This run uses the ASAP7 PDK with modified .lib files. The gates' delay, capacitance and power values were changed, so the results differ from those of the original ASAP7. The other PDK files (.lef, .gds, wire RC) are unchanged.

==> src/rtl/unary_decoder.sv <==
// Counts a unary pulse stream into a binary product; a run of GAP zeros ends the stream.
// Latency: out_valid rises the cycle after the GAP-th trailing zero sample.
// Backpressure: result held in DONE until out_rdy; the stream input is ignored meanwhile.
module unary_decoder #(
  parameter int WIDTH     = 4,
  parameter int OUT_WIDTH = 2*WIDTH,
  parameter int GAP       = 2
) (
  input  logic                 clk,
  input  logic                 reset_n,
  input  logic                 in_rdy,
  input  logic                 in,
  input  logic                 out_rdy,
  output logic                 out_valid,
  output logic [OUT_WIDTH-1:0] product,
  output logic                 ovf,
  output logic                 busy
);

  typedef enum logic [1:0] {IDLE, ARMED, COUNT, DONE} state_t;

  localparam logic [3:0]           ZRUN_LAST = 4'(GAP - 1);
  localparam logic [OUT_WIDTH-1:0] COUNT_MAX = '1;

  state_t               state, state_nxt;
  logic [OUT_WIDTH-1:0] count, count_nxt;
  logic [3:0]           zrun, zrun_nxt;
  logic                 ovf_q, ovf_nxt;

  always_ff @(posedge clk or negedge reset_n) begin
    if (!reset_n) begin
      state <= IDLE;
      count <= '0;
      zrun  <= '0;
      ovf_q <= 1'b0;
    end else begin
      state <= state_nxt;
      count <= count_nxt;
      zrun  <= zrun_nxt;
      ovf_q <= ovf_nxt;
    end
  end

  always_comb begin
    state_nxt = state;
    count_nxt = count;
    zrun_nxt  = zrun;
    ovf_nxt   = ovf_q;
    case (state)
      IDLE: begin
        if (in_rdy) begin
          state_nxt = ARMED;
          count_nxt = '0;
          zrun_nxt  = '0;
          ovf_nxt   = 1'b0;
        end
      end
      ARMED, COUNT: begin
        if (in) begin
          state_nxt = COUNT;
          zrun_nxt  = '0;
          if (state == ARMED)
            count_nxt = OUT_WIDTH'(1);
          else if (count == COUNT_MAX)
            ovf_nxt = 1'b1;
          else
            count_nxt = count + 1'b1;
        end else if (zrun == ZRUN_LAST) begin
          // GAP-th consecutive zero closes the stream; a shorter run is a row gap
          state_nxt = DONE;
          zrun_nxt  = '0;
        end else begin
          zrun_nxt = zrun + 4'd1;
        end
      end
      DONE: begin
        if (out_rdy)
          state_nxt = IDLE;
      end
      default: state_nxt = IDLE;
    endcase
  end

  assign out_valid = (state == DONE);
  assign busy      = (state == ARMED) || (state == COUNT);
  assign product   = count;
  assign ovf       = ovf_q;

endmodule
==> config.mk <==
export PLATFORM = asap7
export DESIGN_NAME = unary_decoder
export DESIGN_NICKNAME = d
export VERILOG_FILES = /design/src/rtl/unary_decoder.sv
export SDC_FILE = /design/constraint.sdc
export NUM_CORES = 1
export LEC_CHECK = 0
export ABC_AREA = 1
export BUFFER_PORTS_ARGS = -buffer_cell BUFx2_ASAP7_75t_R
export CELL_PAD_IN_SITES_DETAIL_PLACEMENT = 0
export CELL_PAD_IN_SITES_GLOBAL_PLACEMENT = 1
export CORE_MARGIN = 1.5
export CORE_UTILIZATION = 49
export CORNER = TC
export CTS_CLUSTER_SIZE = 40
export DETAILED_ROUTE_END_ITERATION = 10
export GPL_TIMING_DRIVEN = 0
export HOLD_SLACK_MARGIN = 5.0
export PLACE_DENSITY_LB_ADDON = 0.1
export SETUP_SLACK_MARGIN = 50.0
export SYNTH_ARGS = -nofsm -noshare
export SYNTH_HDL_FRONTEND = slang
export SYNTH_SLANG_ARGS = --single-unit
export TC_NLDM_LIB_FILES = /design/modified/asap7sc7p5t_AO_RVT_TT_nldm_211120.lib /design/modified/asap7sc7p5t_INVBUF_RVT_TT_nldm_220122.lib /design/modified/asap7sc7p5t_OA_RVT_TT_nldm_211120.lib /design/modified/asap7sc7p5t_SIMPLE_RVT_TT_nldm_211120.lib /design/modified/asap7sc7p5t_SEQ_RVT_TT_nldm_220123.lib
==> constraint.sdc <==
# times in ps, capacitances in fF
create_clock -name clk -period 540 [get_ports clk]
set_clock_uncertainty 10 [all_clocks]
set_input_delay 27 -clock clk [delete_from_list [all_inputs] [get_ports clk]]
set_output_delay 27 -clock clk [all_outputs]
set_load 10 [all_outputs]
==> asap7_excerpts/config.mk <==
# Some lines of asap7/config.mk
# The design's config.mk overrides what is set with ?=.
export DONT_USE_CELLS          = *x1p*_ASAP7* *xp*_ASAP7*
export DONT_USE_CELLS          += SDF* ICG*
export PLACE_DENSITY ?= 0.60
export MIN_ROUTING_LAYER       ?= M2
export MIN_CLK_ROUTING_LAYER   ?= M4
export MAX_ROUTING_LAYER       ?= M7
==> asap7_excerpts/tech.lef <==
# Some lines of asap7/lef/asap7_tech_1x_201209.lef
LAYER M2
  TYPE ROUTING ;
  DIRECTION HORIZONTAL ;
  WIDTH 0.018 ;
  PITCH 0.045 0.036 ;
END M2
LAYER M3
  TYPE ROUTING ;
  DIRECTION VERTICAL ;
  PITCH 0.036 ;
  WIDTH 0.018 ;
END M3
LAYER M4
  TYPE ROUTING ;
  DIRECTION HORIZONTAL ;
  PITCH 0.048 ;
  WIDTH 0.024 ;
END M4
LAYER M5
  TYPE ROUTING ;
  DIRECTION VERTICAL ;
  PITCH 0.048 ;
  WIDTH 0.024 ;
END M5
LAYER M6
  TYPE ROUTING ;
  DIRECTION HORIZONTAL ;
  PITCH 0.064 ;
  WIDTH 0.032 ;
END M6
LAYER M7
  TYPE ROUTING ;
  DIRECTION VERTICAL ;
  PITCH 0.064 ;
  WIDTH 0.032 ;
  TYPE ROUTING ;
  DIRECTION VERTICAL ;
END M7
# Some lines of asap7/lef/asap7sc7p5t_28_R_1x_220121a.lef
SITE asap7sc7p5t
  CLASS CORE ;
  SIZE 0.054 BY 0.270 ;
END asap7sc7p5t
==> asap7_excerpts/setRC.tcl <==
# Some lines of asap7/setRC.tcl
# kohm/um and fF/um, for estimates until the routed wires are extracted.
set_layer_rc -layer M2 -resistance 4.62311E-02 -capacitance 1.84542E-01
set_layer_rc -layer M3 -resistance 3.63251E-02 -capacitance 1.53955E-01
set_layer_rc -layer M4 -resistance 2.03083E-02 -capacitance 1.89434E-01
set_layer_rc -layer M5 -resistance 1.93005E-02 -capacitance 1.71593E-01
set_layer_rc -layer M6 -resistance 1.18619E-02 -capacitance 1.76146E-01
set_layer_rc -layer M7 -resistance 1.25311E-02 -capacitance 1.47030E-01
set_wire_rc -signal -resistance 3.23151E-02 -capacitance 1.73323E-01
set_wire_rc -clock -resistance 5.13971E-02 -capacitance 1.44549E-01
==> asap7_excerpts/modified/cells.lib <==
/* Modified .lib (not the original ASAP7 values) */
/* Excerpt of the modified library that the flow read. Cells: for some kinds of gate, the type with
   the most total area after synthesis (run 1). Some cells of the worst setup path after synthesis
   (run 1) are included. Some of that path's arcs have their delay table, with only the index points
   near the path's slews and loads. Of an arc's conditions, only those that set its delay on the
   path are kept. Further tables are examples, with their first few index points only. Units and
   nominal conditions, the same in each file, are given once. Other cells, attributes and tables are
   omitted. */
/* /design/modified/asap7sc7p5t_AO_RVT_TT_nldm_211120.lib (modified) */
library (asap7sc7p5t_AO_RVT_TT_nldm_211120) {
  delay_model : table_lookup;
  capacitive_load_unit (1,ff);
  leakage_power_unit : "1pW";
  time_unit : "1ps";
  voltage_unit : "1V";
  nom_voltage : 0.7;
  lu_table_template (delay_template_7x7_x1) {
    variable_1 : input_net_transition;
    variable_2 : total_output_net_capacitance;
  }
  cell (AOI21x1_ASAP7_75t_R) {
    area : 0.11664;
    leakage_power () {
      value : 186.63;
    }
    pin (Y) {
      direction : output;
      function : "(!A1 * !B) + (!A2 * !B)";
      max_capacitance : 23.04;
      timing () {
        related_pin : "A2";
        timing_sense : negative_unate;
        timing_type : combinational;
        cell_rise (delay_template_7x7_x1) {
          index_1 ("20, 40");
          index_2 ("0.36, 0.72, 1.44");
          values ( \
            "13.716, 15.5279, 18.8867", \
            "17.2417, 19.444, 23.4917" \
          );
        }
      }
    }
    pin (A1) {
      direction : input;
      capacitance : 0.901141;
    }
    pin (A2) {
      direction : input;
      capacitance : 0.780264;
    }
    pin (B) {
      direction : input;
      capacitance : 0.91884;
    }
  }
}
/* /design/modified/asap7sc7p5t_INVBUF_RVT_TT_nldm_220122.lib (modified) */
library (asap7sc7p5t_INVBUF_RVT_TT_nldm_211120) {
  lu_table_template (delay_template_7x7_x1) {
    variable_1 : input_net_transition;
    variable_2 : total_output_net_capacitance;
  }
  cell (BUFx6f_ASAP7_75t_R) {
    area : 0.1458;
    leakage_power () {
      value : 568.888;
    }
    pin (Y) {
      direction : output;
      function : "A";
      max_capacitance : 184.32;
      timing () {
        related_pin : "A";
        timing_sense : positive_unate;
        timing_type : combinational;
        cell_fall (delay_template_7x7_x1) {
          index_1 ("20, 40");
          index_2 ("2.88, 5.76, 11.52");
          values ( \
            "35.7175, 39.4446, 45.7745", \
            "45.8198, 49.7319, 56.2817" \
          );
        }
      }
    }
    pin (A) {
      direction : input;
      capacitance : 1.02244;
    }
  }
  cell (INVx1_ASAP7_75t_R) {
    area : 0.04374;
    leakage_power () {
      value : 87.4815;
    }
    pin (Y) {
      direction : output;
      function : "!A";
      max_capacitance : 46.08;
      timing () {
        related_pin : "A";
        timing_sense : negative_unate;
        timing_type : combinational;
        cell_rise (delay_template_7x7_x1) {
          index_1 ("5, 10");
          index_2 ("0.72, 1.44, 2.88");
          values ( \
            "7.73601, 11.0222, 17.4446", \
            "9.74328, 13.0098, 19.3904" \
          );
        }
      }
    }
    pin (A) {
      direction : input;
      capacitance : 0.458747;
    }
  }
}
/* /design/modified/asap7sc7p5t_OA_RVT_TT_nldm_211120.lib (modified) */
library (asap7sc7p5t_OA_RVT_TT_nldm_211120) {
  lu_table_template (delay_template_7x7_x1) {
    variable_1 : input_net_transition;
    variable_2 : total_output_net_capacitance;
  }
  cell (OAI22x1_ASAP7_75t_R) {
    area : 0.1458;
    leakage_power () {
      value : 286.789;
    }
    pin (Y) {
      direction : output;
      function : "(!A1 * !A2) + (!B1 * !B2)";
      max_capacitance : 46.08;
      timing () {
        related_pin : "A1";
        timing_sense : negative_unate;
        timing_type : combinational;
        cell_rise (delay_template_7x7_x1) {
          index_1 ("5, 10");
          index_2 ("0.72, 1.44, 2.88");
          values ( \
            "11.15, 14.342, 20.5743", \
            "12.4952, 15.6966, 21.9798" \
          );
        }
      }
    }
    pin (A1) {
      direction : input;
      capacitance : 1.05957;
    }
    pin (A2) {
      direction : input;
      capacitance : 1.19612;
    }
    pin (B1) {
      direction : input;
      capacitance : 0.968961;
    }
    pin (B2) {
      direction : input;
      capacitance : 1.11057;
    }
  }
}
/* /design/modified/asap7sc7p5t_SIMPLE_RVT_TT_nldm_211120.lib (modified) */
library (asap7sc7p5t_SIMPLE_RVT_TT_nldm_211120) {
  lu_table_template (delay_template_7x7_x1) {
    variable_1 : input_net_transition;
    variable_2 : total_output_net_capacitance;
  }
  power_lut_template (power_template_7x7_x1) {
    variable_1 : input_transition_time;
    variable_2 : total_output_net_capacitance;
  }
  cell (AND2x2_ASAP7_75t_R) {
    area : 0.08748;
    leakage_power () {
      value : 211.198;
    }
    pin (Y) {
      direction : output;
      function : "(A * B)";
      max_capacitance : 92.16;
      timing () {
        related_pin : "A";
        timing_sense : positive_unate;
        timing_type : combinational;
        cell_rise (delay_template_7x7_x1) {
          index_1 ("5, 10");
          index_2 ("1.44, 2.88");
          values ( \
            "30.6097, 36.2541", \
            "32.5177, 38.1451" \
          );
        }
      }
    }
    pin (A) {
      direction : input;
      capacitance : 0.362494;
    }
    pin (B) {
      direction : input;
      capacitance : 0.394741;
    }
  }
  cell (NAND2x1_ASAP7_75t_R) {
    area : 0.08748;
    leakage_power () {
      value : 100.359;
    }
    pin (Y) {
      direction : output;
      function : "(!A) + (!B)";
      max_capacitance : 46.08;
      internal_power () {
        related_pin : "B";
        rise_power (power_template_7x7_x1) {
          index_1 ("5, 10, 20");
          index_2 ("0.72, 1.44");
          values ( \
            "0.116337, 0.120965", \
            "0.11176, 0.115386", \
            "0.107233, 0.109991" \
          );
        }
      }
    }
    pin (A) {
      direction : input;
      capacitance : 0.722834;
    }
    pin (B) {
      direction : input;
      capacitance : 0.722942;
    }
  }
  cell (NAND2x2_ASAP7_75t_R) {
    area : 0.1458;
    pin (Y) {
      direction : output;
      function : "(!A) + (!B)";
      max_capacitance : 92.16;
      timing () {
        related_pin : "B";
        timing_sense : negative_unate;
        timing_type : combinational;
        cell_fall (delay_template_7x7_x1) {
          index_1 ("40, 80, 160");
          index_2 ("1.44, 2.88");
          values ( \
            "12.2593, 16.0423", \
            "15.2162, 20.2694", \
            "18.3402, 25.2733" \
          );
        }
      }
    }
    pin (A) {
      direction : input;
      capacitance : 1.4031;
    }
    pin (B) {
      direction : input;
      capacitance : 1.48885;
    }
  }
  cell (NOR2x1_ASAP7_75t_R) {
    area : 0.08748;
    leakage_power () {
      value : 97.6547;
    }
    pin (Y) {
      direction : output;
      function : "(!A * !B)";
      max_capacitance : 46.08;
      internal_power () {
        related_pin : "B";
        rise_power (power_template_7x7_x1) {
          index_1 ("5, 10, 20");
          index_2 ("0.72, 1.44");
          values ( \
            "0.223519, 0.2279", \
            "0.216433, 0.223173", \
            "0.211567, 0.215159" \
          );
        }
      }
    }
    pin (A) {
      direction : input;
      capacitance : 0.86117;
    }
    pin (B) {
      direction : input;
      capacitance : 0.874775;
    }
  }
  cell (NOR2x2_ASAP7_75t_R) {
    area : 0.1458;
    pin (Y) {
      direction : output;
      function : "(!A * !B)";
      max_capacitance : 92.16;
      timing () {
        related_pin : "A";
        timing_sense : negative_unate;
        timing_type : combinational;
        cell_fall (delay_template_7x7_x1) {
          index_1 ("20, 40");
          index_2 ("5.76, 11.52");
          values ( \
            "21.0527, 30.4092", \
            "27.7139, 37.4136" \
          );
        }
      }
    }
    pin (A) {
      direction : input;
      capacitance : 1.66048;
    }
    pin (B) {
      direction : input;
      capacitance : 1.76371;
    }
  }
  cell (TIEHIx1_ASAP7_75t_R) {
    area : 0.04374;
    leakage_power () {
      value : 0.832991;
    }
    pin (H) {
      direction : output;
      function : "1";
    }
  }
  cell (XNOR2x2_ASAP7_75t_R) {
    area : 0.16038;
    leakage_power () {
      value : 421.036;
    }
    pin (Y) {
      direction : output;
      function : "(A * B) + (!A * !B)";
      max_capacitance : 92.16;
    }
    pin (A) {
      direction : input;
      capacitance : 0.894843;
    }
    pin (B) {
      direction : input;
      capacitance : 0.86512;
    }
  }
  cell (XOR2x2_ASAP7_75t_R) {
    area : 0.16038;
    pin (Y) {
      direction : output;
      function : "(A * !B) + (!A * B)";
      max_capacitance : 92.16;
      timing () {
        related_pin : "B";
        timing_sense : negative_unate;
        timing_type : combinational;
        when : "A";
        cell_rise (delay_template_7x7_x1) {
          index_1 ("20, 40");
          index_2 ("11.52, 23.04");
          values ( \
            "62.8971, 87.0487", \
            "69.1051, 93.2399" \
          );
        }
      }
    }
    pin (A) {
      direction : input;
      capacitance : 0.84717;
    }
    pin (B) {
      direction : input;
      capacitance : 0.894269;
    }
  }
}
/* /design/modified/asap7sc7p5t_SEQ_RVT_TT_nldm_220123.lib (modified) */
library (asap7sc7p5t_SEQ_RVT_TT_nldm_220123) {
  lu_table_template (delay_template_7x7) {
    variable_1 : input_net_transition;
    variable_2 : total_output_net_capacitance;
  }
  power_lut_template (passive_power_template_7x1) {
    variable_1 : input_transition_time;
  }
  cell (DFFASRHQNx1_ASAP7_75t_R) {
    area : 0.37908;
    leakage_power () {
      value : 507.857;
    }
    pin (QN) {
      direction : output;
      function : "IQN";
      max_capacitance : 46.08;
      timing () {
        related_pin : "CLK";
        timing_sense : non_unate;
        timing_type : rising_edge;
        cell_fall (delay_template_7x7) {
          index_1 ("5, 10");
          index_2 ("0.72, 1.44");
          values ( \
            "51.7931, 57.5517", \
            "53.4875, 59.2593" \
          );
        }
      }
    }
    pin (CLK) {
      direction : input;
      capacitance : 0.333287;
      internal_power () {
        when : "(!D * !RESETN * !SETN * !QN)";
        rise_power (passive_power_template_7x1) {
          index_1 ("5, 10, 20");
          values ( \
            "0.226962, 0.224492, 0.220344" \
          );
        }
      }
    }
    pin (D) {
      direction : input;
      capacitance : 0.404409;
    }
    pin (RESETN) {
      direction : input;
      capacitance : 0.532649;
    }
    pin (SETN) {
      direction : input;
      capacitance : 0.777204;
    }
    ff (IQN,IQNN) {
      clear : "!SETN";
      clocked_on : "CLK";
      next_state : "!D";
      preset : "!RESETN";
    }
  }
}
(results with the modified .lib)
# Cells and area after synthesis (run 1), for the excerpt's cell types

Cells by type:

| library cell                 | count | area (um^2) |
|---|---|---|
| DFFASRHQNx1                  | 15    | 5.686 |
| NAND2x1                      | 31    | 2.712 |
| NOR2x1                       | 18    | 1.575 |
| NAND2x2                      | 10    | 1.458 |
| AOI21x1                      | 7     | 0.816 |
| INVx1                        | 14    | 0.612 |
| NOR2x2                       | 4     | 0.583 |
| OAI22x1                      | 3     | 0.437 |
| XNOR2x2                      | 2     | 0.321 |
| XOR2x2                       | 2     | 0.321 |
| BUFx6f                       | 2     | 0.292 |
| AND2x2                       | 1     | 0.087 |
| TIEHIx1                      | 1     | 0.044 |
| types not in the excerpt (7) | 18    | 2.027 |
| total                        | 128   | 16.971 |

# Cell delays on the worst setup path before layout (run 1)

Ideal clock, no wire load.

Kind: register to register
Launch clock arrival: 0.0 ps

Arcs:

| library cell | arc       | edge in and out | slew at the input (ps) | fanout | load (fF) | cell delay (ps) | output arrival (ps) |
|---|---|---|---|---|---|---|---|
| DFFASRHQNx1  | CLK to QN | rise to fall    | 0.0                    | 1      | 1.02      | 52.5            | 52.5 |
| BUFx6f       | A to Y    | fall to fall    | 23.7                   | 6      | 6.65      | 42.3            | 94.9 |
| XOR2x2       | B to Y    | fall to rise    | 21.1                   | 3      | 12.41     | 65.1            | 160.0 |
| NAND2x2      | B to Y    | rise to fall    | 62.1                   | 2      | 2.68      | 17.8            | 177.7 |
| NAND2x2      | B to Y    | fall to rise    | 21.4                   | 2      | 2.48      | 15.4            | 193.1 |
| NOR2x2       | A to Y    | rise to fall    | 22.0                   | 7      | 5.80      | 21.8            | 214.9 |
| AOI21x1      | A2 to Y   | fall to rise    | 26.9                   | 1      | 0.40      | 15.2            | 230.0 |

Arrival time: 230.0 ps
Data required time: 503.2 ps
Slack: 273.1 ps

(results with the modified .lib)
==> results.rst, run 1 <==
.. list-table::
   :header-rows: 1

   * - Metric
     - Value
   * - Status
     - finished, final reports clean
   * - Buffers from clock root to sink, at most
     - 2
   * - Shortest period the worst path allows
     - 332.5 ps
   * - Clock root buffer
     - BUFx2
   * - Number of clock buffers inserted by TritonCTS
     - 3
   * - Kind of cell adding the most delay to the critical path
     - buffers and inverters
   * - Area share of the largest cell type after synthesis
     - 0.3351
   * - Unrepaired setup endpoints after global routing
     - false
   * - Global route total overflow
     - 0
   * - Type of the setup path with the least slack
     - reg -> out
   * - Util after Layout
     - 0.6239
   * - Cells traversed along the worst timing path
     - BUFx6f -> XOR2x2 -> BUFx2
   * - Total iterations of the first detailed-routing run
     - 2
   * - Number of DRC violations after detailed routing
     - 0
   * - Post-cts sizing count
     - 0
   * - Post-synthesis instance area
     - 16.97 um^2
   * - CTS HTree Levels
     - 1
   * - Top area cells in the synthesized netlist
     - DFFASRHQNx1 (34%), NAND2x1 (16%), NOR2x1 (9.3%)
   * - Initial core utilization
     - 0.5132
   * - Number of rows created at floorplan
     - 21
   * - Maximum number of pins on one net before global-route repair
     - 16
   * - Final Hold Fails
     - 0
   * - Relative max-transition margin
     - 0.7171
   * - Count of synthesis-stage warnings from yosys
     - 1
   * - Worst slew pin tran
     - 90.53 ps
   * - Layout fillers
     - 191
   * - CTS Hold Buffers Added
     - 6
   * - Antenna Cells
     - 0
   * - Kind of end point of the critical path
     - output pin
   * - Static leakage
     - 19.15 nW
   * - Syn Inst Count
     - 128
   * - Clock tree from TritonCTS
     - built
   * - Core Footprint
     - 33.07 um^2
   * - Critical Path Max Stage Delay
     - 68 ps
   * - Clock slew seen by the registers of the worst setup and hold paths
     - 40 ps
   * - Floorplan die width
     - 8.885 um
   * - Crit-path max FO
     - 6
   * - Final wirelength
     - 275 um
   * - I/O pins
     - 16
   * - Slack of the worst reg-to-reg path
     - 258 ps
   * - Area of the die
     - 78.94 um^2
   * - Data required, critical path
     - 503 ps
   * - GRT Total Usage
     - 0.04686
   * - Most common cell after layout, fill and taps aside
     - NAND2x1
   * - Number of register bits inferred by synthesis
     - 15
   * - Number of buffer cells added on primary ports
     - 15
   * - Class of the tightest hold or removal check
     - in -> async
   * - Antenna viol nets, final
     - 0
   * - Setup TNS
     - 0 ps
   * - Count of cell types in the netlist
     - 20
   * - Total via count after detailed routing
     - 1116
   * - Number of slew-limit violations in the final report
     - 0
   * - Clock sink count
     - 15
   * - Max cap viols
     - 0
   * - Wirelength per Cell
     - 1.316 um
   * - Number of violations reported at the end of detailed-routing iteration 0
     - 22
   * - GPL Wtd Cong
     - 0.4955
   * - # nets final
     - 173
   * - Maximum vdd drop
     - 4.589 mV
   * - Share of final-layout standard cells stronger than drive strength 1
     - 0.3054
   * - Highest-delay cell along the critical path
     - BUFx2
   * - Post-synthesis average cell area
     - 0.1326 um^2
   * - Post-DP HPWL
     - 222.9 um
   * - Height of the die
     - 8.885 um
   * - Skew-Pair Late Insertion Delay
     - 72 ps
   * - Buffers plus inverters on the worst setup path
     - 2
   * - Sequential share of the synthesized area
     - 0.3351
   * - First-pass GRT wire length
     - 485 um
   * - Max Clock Freq
     - 3.008 GHz
   * - Area growth, synth to finish
     - 21.56%
   * - Data arrival time of the critical path
     - 295 ps
   * - Share of the cycle needed by the critical path after routing
     - 0.6157
   * - Leading cell types in the layout, fill and taps excluded
     - NAND2x1 (31), BUFx2 (25), NOR2x1 (18)
   * - Vias in the first global route
     - 1163
   * - Average via count per standard cell
     - 5.340
   * - Post-synth top area cell
     - DFFASRHQNx1
   * - Startpoint Class
     - flip-flop
   * - Cell area power density
     - 9397 nW/um^2
   * - Final setup vio count
     - 0
   * - Number of setup buffers added after CTS
     - 0
[layout make-up]
class                      count  area [um^2]  share of cell area
inverter                      19       0.9331             0.04523
tie                           15       0.6561             0.03180
tap                           42        1.225             0.05936
timing repair buffer          21        1.531             0.07420
clock buffer                   4       0.2916             0.01413
multi-input combinational     91        10.02              0.4855
sequential                    15        5.686              0.2756
buffer                         2       0.2916             0.01413
[cell families after synthesis]
| family | share of synthesized area |
|---|---|
| compound gates | 0.1031 |
| other cells | 0.002577 |
| xor+xnor | 0.03780 |
| flops | 0.3351 |
| simple gates | 0.4493 |
| buf+inv | 0.07216 |
[worst paths after layout]
check                           start         end  cells past startpoint
max                          state[1]        busy                      3
min                           reset_n  product[3]                      3
max reg2reg                  state[1]  product[5]                      8
min reg2reg                product[7]  product[7]                      1
max in group asynchronous     reset_n     zrun[3]                      3
min in group clk                   in     zrun[3]                      5
[cell usage after synthesis, drive strengths merged]
library cell	instances
NAND2	41
AND2	1
NOR3	1
INV	19
AO21	3
AND3	1
TIEHI	1
NOR2	22
XNOR2	2
DFFASRHQN	15
AOI21	7
NAND3	6
XOR2	2
OAI22	3
BUF	2
OAI21	2
[registers in the layout (all words and copies together), names as in the netlist]
signal   cells
product      8
state        2
ovf          1
zrun         4
[power by group]
| group | switching [W] | total, W | internal, W |
|---|---|---|---|
| Combinational | 0.0000969 | 0.000139 | 0.0000420 |
| Clock | 0.00000887 | 0.0000162 | 0.00000734 |
| Sequential | 0.00000738 | 0.0000388 | 0.0000314 |
| Total | 0.000113 | 0.000194 | 0.0000807 |
[worst register-to-register path, stage by stage, from the launching register on]
cell and delay, ps:
DFFASRHQNx1 65, BUFx6f 43, INVx4 15, NAND2x1 19, AOI21x1 38, NOR2x2 28, NAND2x2 23, NAND2x1 14
NAND2x2 12
[metrics by stage]
step	worst slack [ps]	hold WS (ps)	instances	cell area, um^2	total power, W
floorplan	273.1	-3.951	142	17.58	0.0001596
global placement	267.9	42.64	199	19.90	0.0001781
detailed placement	266.2	44.19	199	19.90	0.0001790
CTS	205.9	14.49	209	20.63	0.0001957
global route	195.8	16.64	209	20.63	0.0002029
finish	207.5	14.99	209	20.63	0.0001939
[metal layers]
metal  wire [um]  track usage  vias up
M5             8      0.01563        0
M2           102      0.09551      615
M7             0            0        -
M1             -            -      450
M6             0            0        0
M3           149       0.1016       40
M4            15      0.01415       11
No activity file was read; power rests on OpenSTA's default activity.
==> run 2: changes to the inputs <==
--- a/config.mk
+++ b/config.mk
@@ -10,7 +10,7 @@
 export CELL_PAD_IN_SITES_DETAIL_PLACEMENT = 0
 export CELL_PAD_IN_SITES_GLOBAL_PLACEMENT = 1
 export CORE_MARGIN = 1.5
-export CORE_UTILIZATION = 49
+export CORE_UTILIZATION = 41
 export CORNER = TC
 export CTS_CLUSTER_SIZE = 40
 export DETAILED_ROUTE_END_ITERATION = 10
==> constraint.sdc (replaced) <==
# times in ps, capacitances in fF
create_clock -name clk -period 270 [get_ports clk]
set_clock_uncertainty 10 [all_clocks]
set_input_delay 13.5 -clock clk [delete_from_list [all_inputs] [get_ports clk]]
set_output_delay 13.5 -clock clk [all_outputs]
set_load 10 [all_outputs]
(results with the modified .lib)
==> run 2 against run 1 <==
Net effect: the flow now finishes with violations (negative setup slack); clock power up 100%; flip-flop and latch count unchanged; final cell count up 14%; register-to-register slack worse by 270 ps; hold slack worse by 4.9 ps; non-clock buffer count up 25; sequential power up 100%; largest power group unchanged.
==> results.rst, run 2 (same netlist as run 1, synthesis figures left out) <==
.. list-table::
   :header-rows: 1

   * - Metric
     - Value
   * - Length of routed wiring on M2
     - 107 um (+4.9%)
   * - Area growth, synth to finish
     - 50.00%
   * - Number of clock buffers inserted by TritonCTS
     - 3 (unchanged)
   * - Maximum number of pins on one net before global-route repair
     - 16 (unchanged)
   * - Reg2Reg Launch Point
     - state[0]
   * - # nets final
     - 198 (+14%)
   * - Area of the die
     - 88.98 um^2 (+13%)
   * - Number of buffer cells added on primary ports
     - 15 (unchanged)
   * - Static leakage
     - 33.29 nW (+74%)
   * - Startpoint Class
     - flip-flop
   * - First-pass GRT wire length
     - 536 um (+11%)
   * - GRT Total Usage
     - 0.04636 (-0.0004975)
   * - Final wirelength
     - 313 um (+14%)
   * - Leading cell types in the layout, fill and taps excluded
     - NAND2x1 (27), BUFx3 (22), NOR2x1 (18)
   * - Number of violations reported at the end of detailed-routing iteration 0
     - 13 (-41%)
   * - Switching portion of total power
     - 0.4924 (-0.09128)
   * - Gate power share
     - 0.786 (+0.070)
   * - Most common cell after layout, fill and taps aside
     - NAND2x1
   * - Average via count per standard cell
     - 5.092 (-4.6%)
   * - Worst slew pin tran
     - 95.42 ps (+4.897 ps)
   * - Total via count after detailed routing
     - 1212 (+8.6%)
   * - Maximum vdd drop
     - 5.394 mV (+18%)
   * - Vias in the first global route
     - 1275 (+9.6%)
   * - Antenna Cells
     - 0 (unchanged)
   * - Least setup slack across all paths after layout
     - -17.37 ps (-224.9 ps)
   * - Unrepaired setup endpoints after global routing
     - true
   * - Initial core utilization
     - 0.4289 (-0.08435)
   * - Clock tree from TritonCTS
     - built
   * - Number of rows created at floorplan
     - 23 (+9.5%)
   * - Cell area power density
     - 20330 nW/um^2 (+120%)
   * - Height of the die
     - 9.433 um (+6.2%)
   * - Clock power frac
     - 0.063 (-0.021)
   * - Max cap viols
     - 0 (unchanged)
   * - CTS HTree Levels
     - 1 (unchanged)
   * - Clock sink count
     - 15 (unchanged)
   * - Post-DP HPWL
     - 231.5 um (+3.9%)
   * - Buffers from clock root to sink, at most
     - 2 (unchanged)
   * - I/O pins
     - 16 (unchanged)
   * - Routed length on M4
     - 23 um (+53%)
   * - Floorplan die width
     - 9.433 um (+6.2%)
   * - Largest register FFs
     - 8 (unchanged)
   * - Share of the cycle needed by the critical path after routing
     - 1.064
   * - Type of the setup path with the least slack
     - reg -> out
   * - Sequential fraction of design power
     - 0.151 (-0.049)
   * - Crit path to
     - busy
   * - Shortest period the worst path allows
     - 287.4 ps
   * - Reg2reg path depth
     - 7 (-1)
   * - Number of DRC violations after detailed routing
     - 0 (unchanged)
   * - Class of the tightest hold or removal check
     - in -> reg
   * - Crit-path max FO
     - 7 (+1)
   * - Number of slew-limit violations in the final report
     - 0 (unchanged)
   * - Final Hold Fails
     - 0 (unchanged)
   * - Launch point of the worst path
     - state[0]
   * - Slack of the worst reg-to-reg path
     - -16 ps (-274 ps)
   * - Setup TNS
     - -106.4 ps (-106.4 ps)
   * - Status
     - finished with violations
   * - Share of final-layout standard cells stronger than drive strength 1
     - 0.4479 (+0.1425)
   * - Critical hold path startpoint
     - out_rdy
   * - Skew-Pair Late Insertion Delay
     - 71 ps (about the same)
   * - Clock slew seen by the registers of the worst setup and hold paths
     - 40 ps (about the same)
   * - Total iterations of the first detailed-routing run
     - 2 (unchanged)
   * - Wirelength per Cell
     - 1.315 um (about the same)
   * - Final setup vio count
     - 9 (+9)
   * - Capture point of the worst reg-to-reg path
     - product[4]
   * - Core Footprint
     - 39.57 um^2 (+20%)
   * - Relative max-transition margin
     - 0.7018 (-0.01531)
   * - Antenna viol nets, final
     - 0 (unchanged)
   * - Violations in the final reports
     - negative setup slack
   * - Data required, critical path
     - 247 ps (-257 ps)
   * - Switching component of the power
     - 0.0002548 W (+130%)
   * - Global route total overflow
     - 0 (unchanged)
   * - Data arrival time of the critical path
     - 264 ps (-32 ps)
   * - Final worst hold slack
     - 10.04 ps (-4.945 ps)
   * - Routed wl M3
     - 174 um (+17%)
   * - Max Clock Freq
     - 3.480 GHz
   * - Int Pwr
     - 0.0002626 W (+230%)
   * - Clock root buffer
     - BUFx2
   * - Kind of end point of the critical path
     - output pin
   * - GPL Wtd Cong
     - 0.4659 (-6.0%)
[run 2: worst min-delay path by stage]
stage | end | slack [ps] | cells after the start
after global routing | state[0] | 11 | 6
after detailed placement | product[5] | 30 | 1
after floorplan | ovf | -17 | 0
after global placement | product[5] | 30 | 1
final | state[0] | 10 | 6
after CTS | state[0] | 10 | 6
[run 2: stage by stage]
step | worst slack, ps | util | instance area (um^2) | total power [W] | instances
6_report | -17.37 | 0.6433 | 25.46 | 0.0005175 | 238
5_1_grt | -26.78 | 0.6433 | 25.46 | 0.0005407 | 238
3_3_place_gp | -2.678 | 0.5063 | 20.03 | 0.0003580 | 203
4_1_cts | -19.36 | 0.6290 | 24.89 | 0.0005136 | 233
3_5_place_dp | -3.914 | 0.5063 | 20.03 | 0.0003602 | 203
2_1_floorplan | 6.263 | - | 17.60 | 0.0003199 | 142
[run 2: worst max-delay path, stage by stage, from the launching register on]
cell and delay, ps:
DFFASRHQNx1 66, BUFx6f 43, XOR2x2 44, BUFx12f 38
[run 2: what timing repair did]
action                                  CTS  global route
endpoints found under the setup margin   24            26
setup buffers                            19             5
pin swaps                                11             2
hold buffers                              7             0
hold endpoints to repair                 29             0
gates cloned                              0             0
resized for setup                        53             2
[run 2: power groups by stage]
stage | clock (W) | combinational (W) | sequential [W]
finish | 0.0000324 | 0.000407 | 0.0000781
global route | 0.0000351 | 0.000426 | 0.0000793
CTS | 0.0000338 | 0.000402 | 0.0000780
detailed placement | 0 | 0.000280 | 0.0000798
global placement | 0 | 0.000279 | 0.0000792
floorplan | 0 | 0.000242 | 0.0000780
[run 2: per-layer routing]
| metal | share of wire | global-route usage | vias up |
|---|---|---|---|
| M1 | - | - | 500 |
| M2 | 0.34 | 0.08890 | 665 |
| M3 | 0.56 | 0.1044 | 38 |
| M4 | 0.073 | 0.01562 | 9 |
| M5 | 0.026 | 0.01381 | 0 |
| M6 | 0 | 0 | 0 |
| M7 | 0 | 0 | - |
[run 2: final cells by class]
class / instances / area (um^2)
plain buffers: 2 / 0.2916
clock buffers: 4 / 0.2916
fillers: 222 / 14.11
inverters: 19 / 1.035
multi-input cells: 91 / 10.25
flip-flops and latches: 15 / 5.686
well taps: 46 / 1.341
tie cells: 15 / 0.6561
repair buffers: 46 / 5.905
==> run 3: changes to the inputs <==
--- a/config.mk
+++ b/config.mk
@@ -9,6 +9,7 @@
 export BUFFER_PORTS_ARGS = -buffer_cell BUFx2_ASAP7_75t_R
 export CELL_PAD_IN_SITES_DETAIL_PLACEMENT = 0
 export CELL_PAD_IN_SITES_GLOBAL_PLACEMENT = 1
+export CORE_ASPECT_RATIO = 0.7
 export CORE_MARGIN = 1.5
 export CORE_UTILIZATION = 41
 export CORNER = TC
(results with the modified .lib)
==> run 3 against run 2 <==
Net effect: the run still ends with negative setup slack unresolved; first-iteration DRC count decreased by 31%; sequential power fell by 1%; non-clock buffer count unchanged; flip-flop and latch count did not move; register-to-register slack lost 4 ps.
==> results.rst, run 3 (same netlist as run 1, synthesis figures left out) <==
.. list-table::
   :header-rows: 1

   * - Metric
     - Value
   * - Number of DRC violations after detailed routing
     - 0 (unchanged)
   * - Clock tree from TritonCTS
     - built
   * - Area growth, synth to finish
     - 47.60%
   * - Buffers from clock root to sink, at most
     - 2 (unchanged)
   * - Area of the die
     - 89.60 um^2 (+0.69%)
   * - Violations in the final reports
     - negative setup slack
   * - Clock slew seen by the registers of the worst setup and hold paths
     - 39 ps (about the same)
   * - I/O pins
     - 16 (unchanged)
   * - Share of the cycle needed by the critical path after routing
     - 1.078 (+0.01416)
   * - Worst slew pin tran
     - 91.71 ps (-3.710 ps)
   * - Data required, critical path
     - 247 ps (about the same)
   * - Height of the die
     - 8.382 um (-11%)
   * - Routed wl M3
     - 153 um (-12%)
   * - Data arrival time of the critical path
     - 268 ps (+4 ps)
   * - Initial core utilization
     - 0.4314 (+0.002540)
   * - Max cap viols
     - 0 (unchanged)
   * - Final worst hold slack
     - 8.664 ps (-1.376 ps)
   * - Static leakage
     - 33.00 nW (-0.87%)
   * - Total via count after detailed routing
     - 1250 (+3.1%)
   * - Post-DP HPWL
     - 230.2 um (-0.56%)
   * - Number of slew-limit violations in the final report
     - 0 (unchanged)
   * - Floorplan die width
     - 10.69 um (+13%)
   * - Number of buffer cells added on primary ports
     - 15 (unchanged)
   * - Number of violations reported at the end of detailed-routing iteration 0
     - 9 (-4)
   * - Capture point of the worst reg-to-reg path
     - product[2]
   * - Reg2reg path depth
     - 8 (+1)
   * - Endpoint of the worst hold-timing path
     - state[0]
   * - Startpoint Class
     - flip-flop
   * - Critical hold path startpoint
     - out_rdy
   * - Antenna Cells
     - 0 (unchanged)
   * - Clock root buffer
     - BUFx2
   * - Kind of end point of the critical path
     - output pin
   * - Shortest period the worst path allows
     - 291.2 ps (+3.823 ps)
   * - Worst Hold Depth
     - 6 (unchanged)
   * - Largest register FFs
     - 8 (unchanged)
   * - Relative max-transition margin
     - 0.7134 (+0.01159)
   * - Status
     - finished with violations
   * - Final wirelength
     - 326 um (+4.2%)
   * - Number of rows created at floorplan
     - 19 (-17%)
   * - Type of the setup path with the least slack
     - reg -> out
   * - Area post-placement
     - 19.80 um^2 (-1.2%)
   * - Most common cell after layout, fill and taps aside
     - NAND2x1
   * - # nets final
     - 198 (unchanged)
   * - Length of routed wiring on M2
     - 135 um (+26%)
   * - Cell area power density
     - 20590 nW/um^2 (+1.3%)
   * - Global route total overflow
     - 0 (unchanged)
   * - GRT Total Usage
     - 0.04866 (+0.002301)
   * - Class of the tightest hold or removal check
     - in -> reg
   * - Core Footprint
     - 39.34 um^2 (-0.59%)
   * - Average via count per standard cell
     - 5.435 (+6.7%)
   * - Area of all placed cells without fillers
     - 25.05 um^2 (-1.6%)
   * - Total iterations of the first detailed-routing run
     - 2 (unchanged)
   * - Clock sink count
     - 15 (unchanged)
   * - Share of final-layout standard cells stronger than drive strength 1
     - 0.4323 (-0.01563)
   * - GPL Wtd Cong
     - 0.4913 (+5.5%)
   * - Maximum vdd drop
     - 7.083 mV (+31%)
   * - Vias in the first global route
     - 1207 (-5.3%)
   * - Wirelength per Cell
     - 1.417 um (+7.8%)
   * - Maximum number of pins on one net before global-route repair
     - 16 (unchanged)
   * - CTS HTree Levels
     - 1 (unchanged)
   * - Number of clock buffers inserted by TritonCTS
     - 3 (unchanged)
   * - Launch point of the worst path
     - state[1]
   * - Skew-Pair Late Insertion Delay
     - 73 ps (+2 ps)
   * - Least setup slack across all paths after layout
     - -21.19 ps (-3.823 ps)
   * - Max Clock Freq
     - 3.434 GHz (-1.3%)
   * - Crit-path max FO
     - 5 (-2)
   * - Reg2Reg Launch Point
     - state[1]
   * - Routed length on M4
     - 24 um (+4.3%)
   * - First-pass GRT wire length
     - 546 um (+1.9%)
   * - Unrepaired setup endpoints after global routing
     - true
   * - Antenna viol nets, final
     - 0 (unchanged)
   * - Final Hold Fails
     - 0 (unchanged)
   * - Slack of the worst reg-to-reg path
     - -20 ps (-4 ps)
   * - Leading cell types in the layout, fill and taps excluded
     - NAND2x1 (30), BUFx3 (22), NOR2x1 (18)
   * - Final setup vio count
     - 10 (+1)
run 3: worst max-delay path by stage:
stage            endpoint  cells after the start  slack, ps
6_report             busy                      3        -21
5_1_grt              busy                      3        -31
4_1_cts              busy                      3        -23
3_5_place_dp   product[2]                      8         -5
3_3_place_gp   product[2]                      8         -3
2_1_floorplan  product[4]                      6          6
run 3: per-stage QoR:
stage	setup WS [ps]	total power [W]	setup TNS, ps	util	cells
after floorplan	6.263	0.0003199	0	-	142
after global placement	-3.170	0.0003585	-14.14	0.5033	195
after detailed placement	-5.351	0.0003605	-22.67	0.5033	195
after CTS	-22.83	0.0005035	-130.4	0.6182	223
after global routing	-30.73	0.0005366	-247.5	0.6368	230
final	-21.19	0.0005158	-144.0	0.6368	230
run 3: area by class of cell:
class | count | area (um^2)
buffer | 2 | 0.2916
sequential | 15 | 5.686
fill | 208 | 14.29
tap | 38 | 1.108
timing repair buffer | 46 | 5.905
clock buffer | 4 | 0.2916
inverter | 19 | 1.035
tie | 15 | 0.6561
multi-input combinational | 91 | 10.07
run 3: report_power, final:
group / switching, W / leakage [nW] / internal (W) / total, W
sequential: 0.0000143 / 4.03 / 0.0000628 / 0.0000771
clock: 0.0000175 / 0.379 / 0.0000147 / 0.0000322
combinational: 0.000222 / 28.6 / 0.000185 / 0.000407
total: 0.000253 / 33.0 / 0.000262 / 0.000516
run 3: timing repair:
action | CTS | global route
setup endpoints to repair | 24 | 26
setup buffers | 17 | 7
hold buffers | 7 | 0
pin swaps | 3 | 1
endpoints found under the hold margin | 30 | 0
resized for setup | 50 | 1
run 3: layer usage:
metal | vias up | part of all wire | GRT usage
M2 | 684 | 0.41 | 0.1061
M1 | 500 | - | -
M4 | 15 | 0.074 | 0.02360
M3 | 51 | 0.47 | 0.09325
M5 | 0 | 0.037 | 0.01545
M6 | 0 | 0 | 0
M7 | - | 0 | 0
run 3: worst max-delay path, cell delays in order (launching register included):
cell         delay, ps
DFFASRHQNx1         65
BUFx6f              42
XOR2x2              46
BUFx12f             39
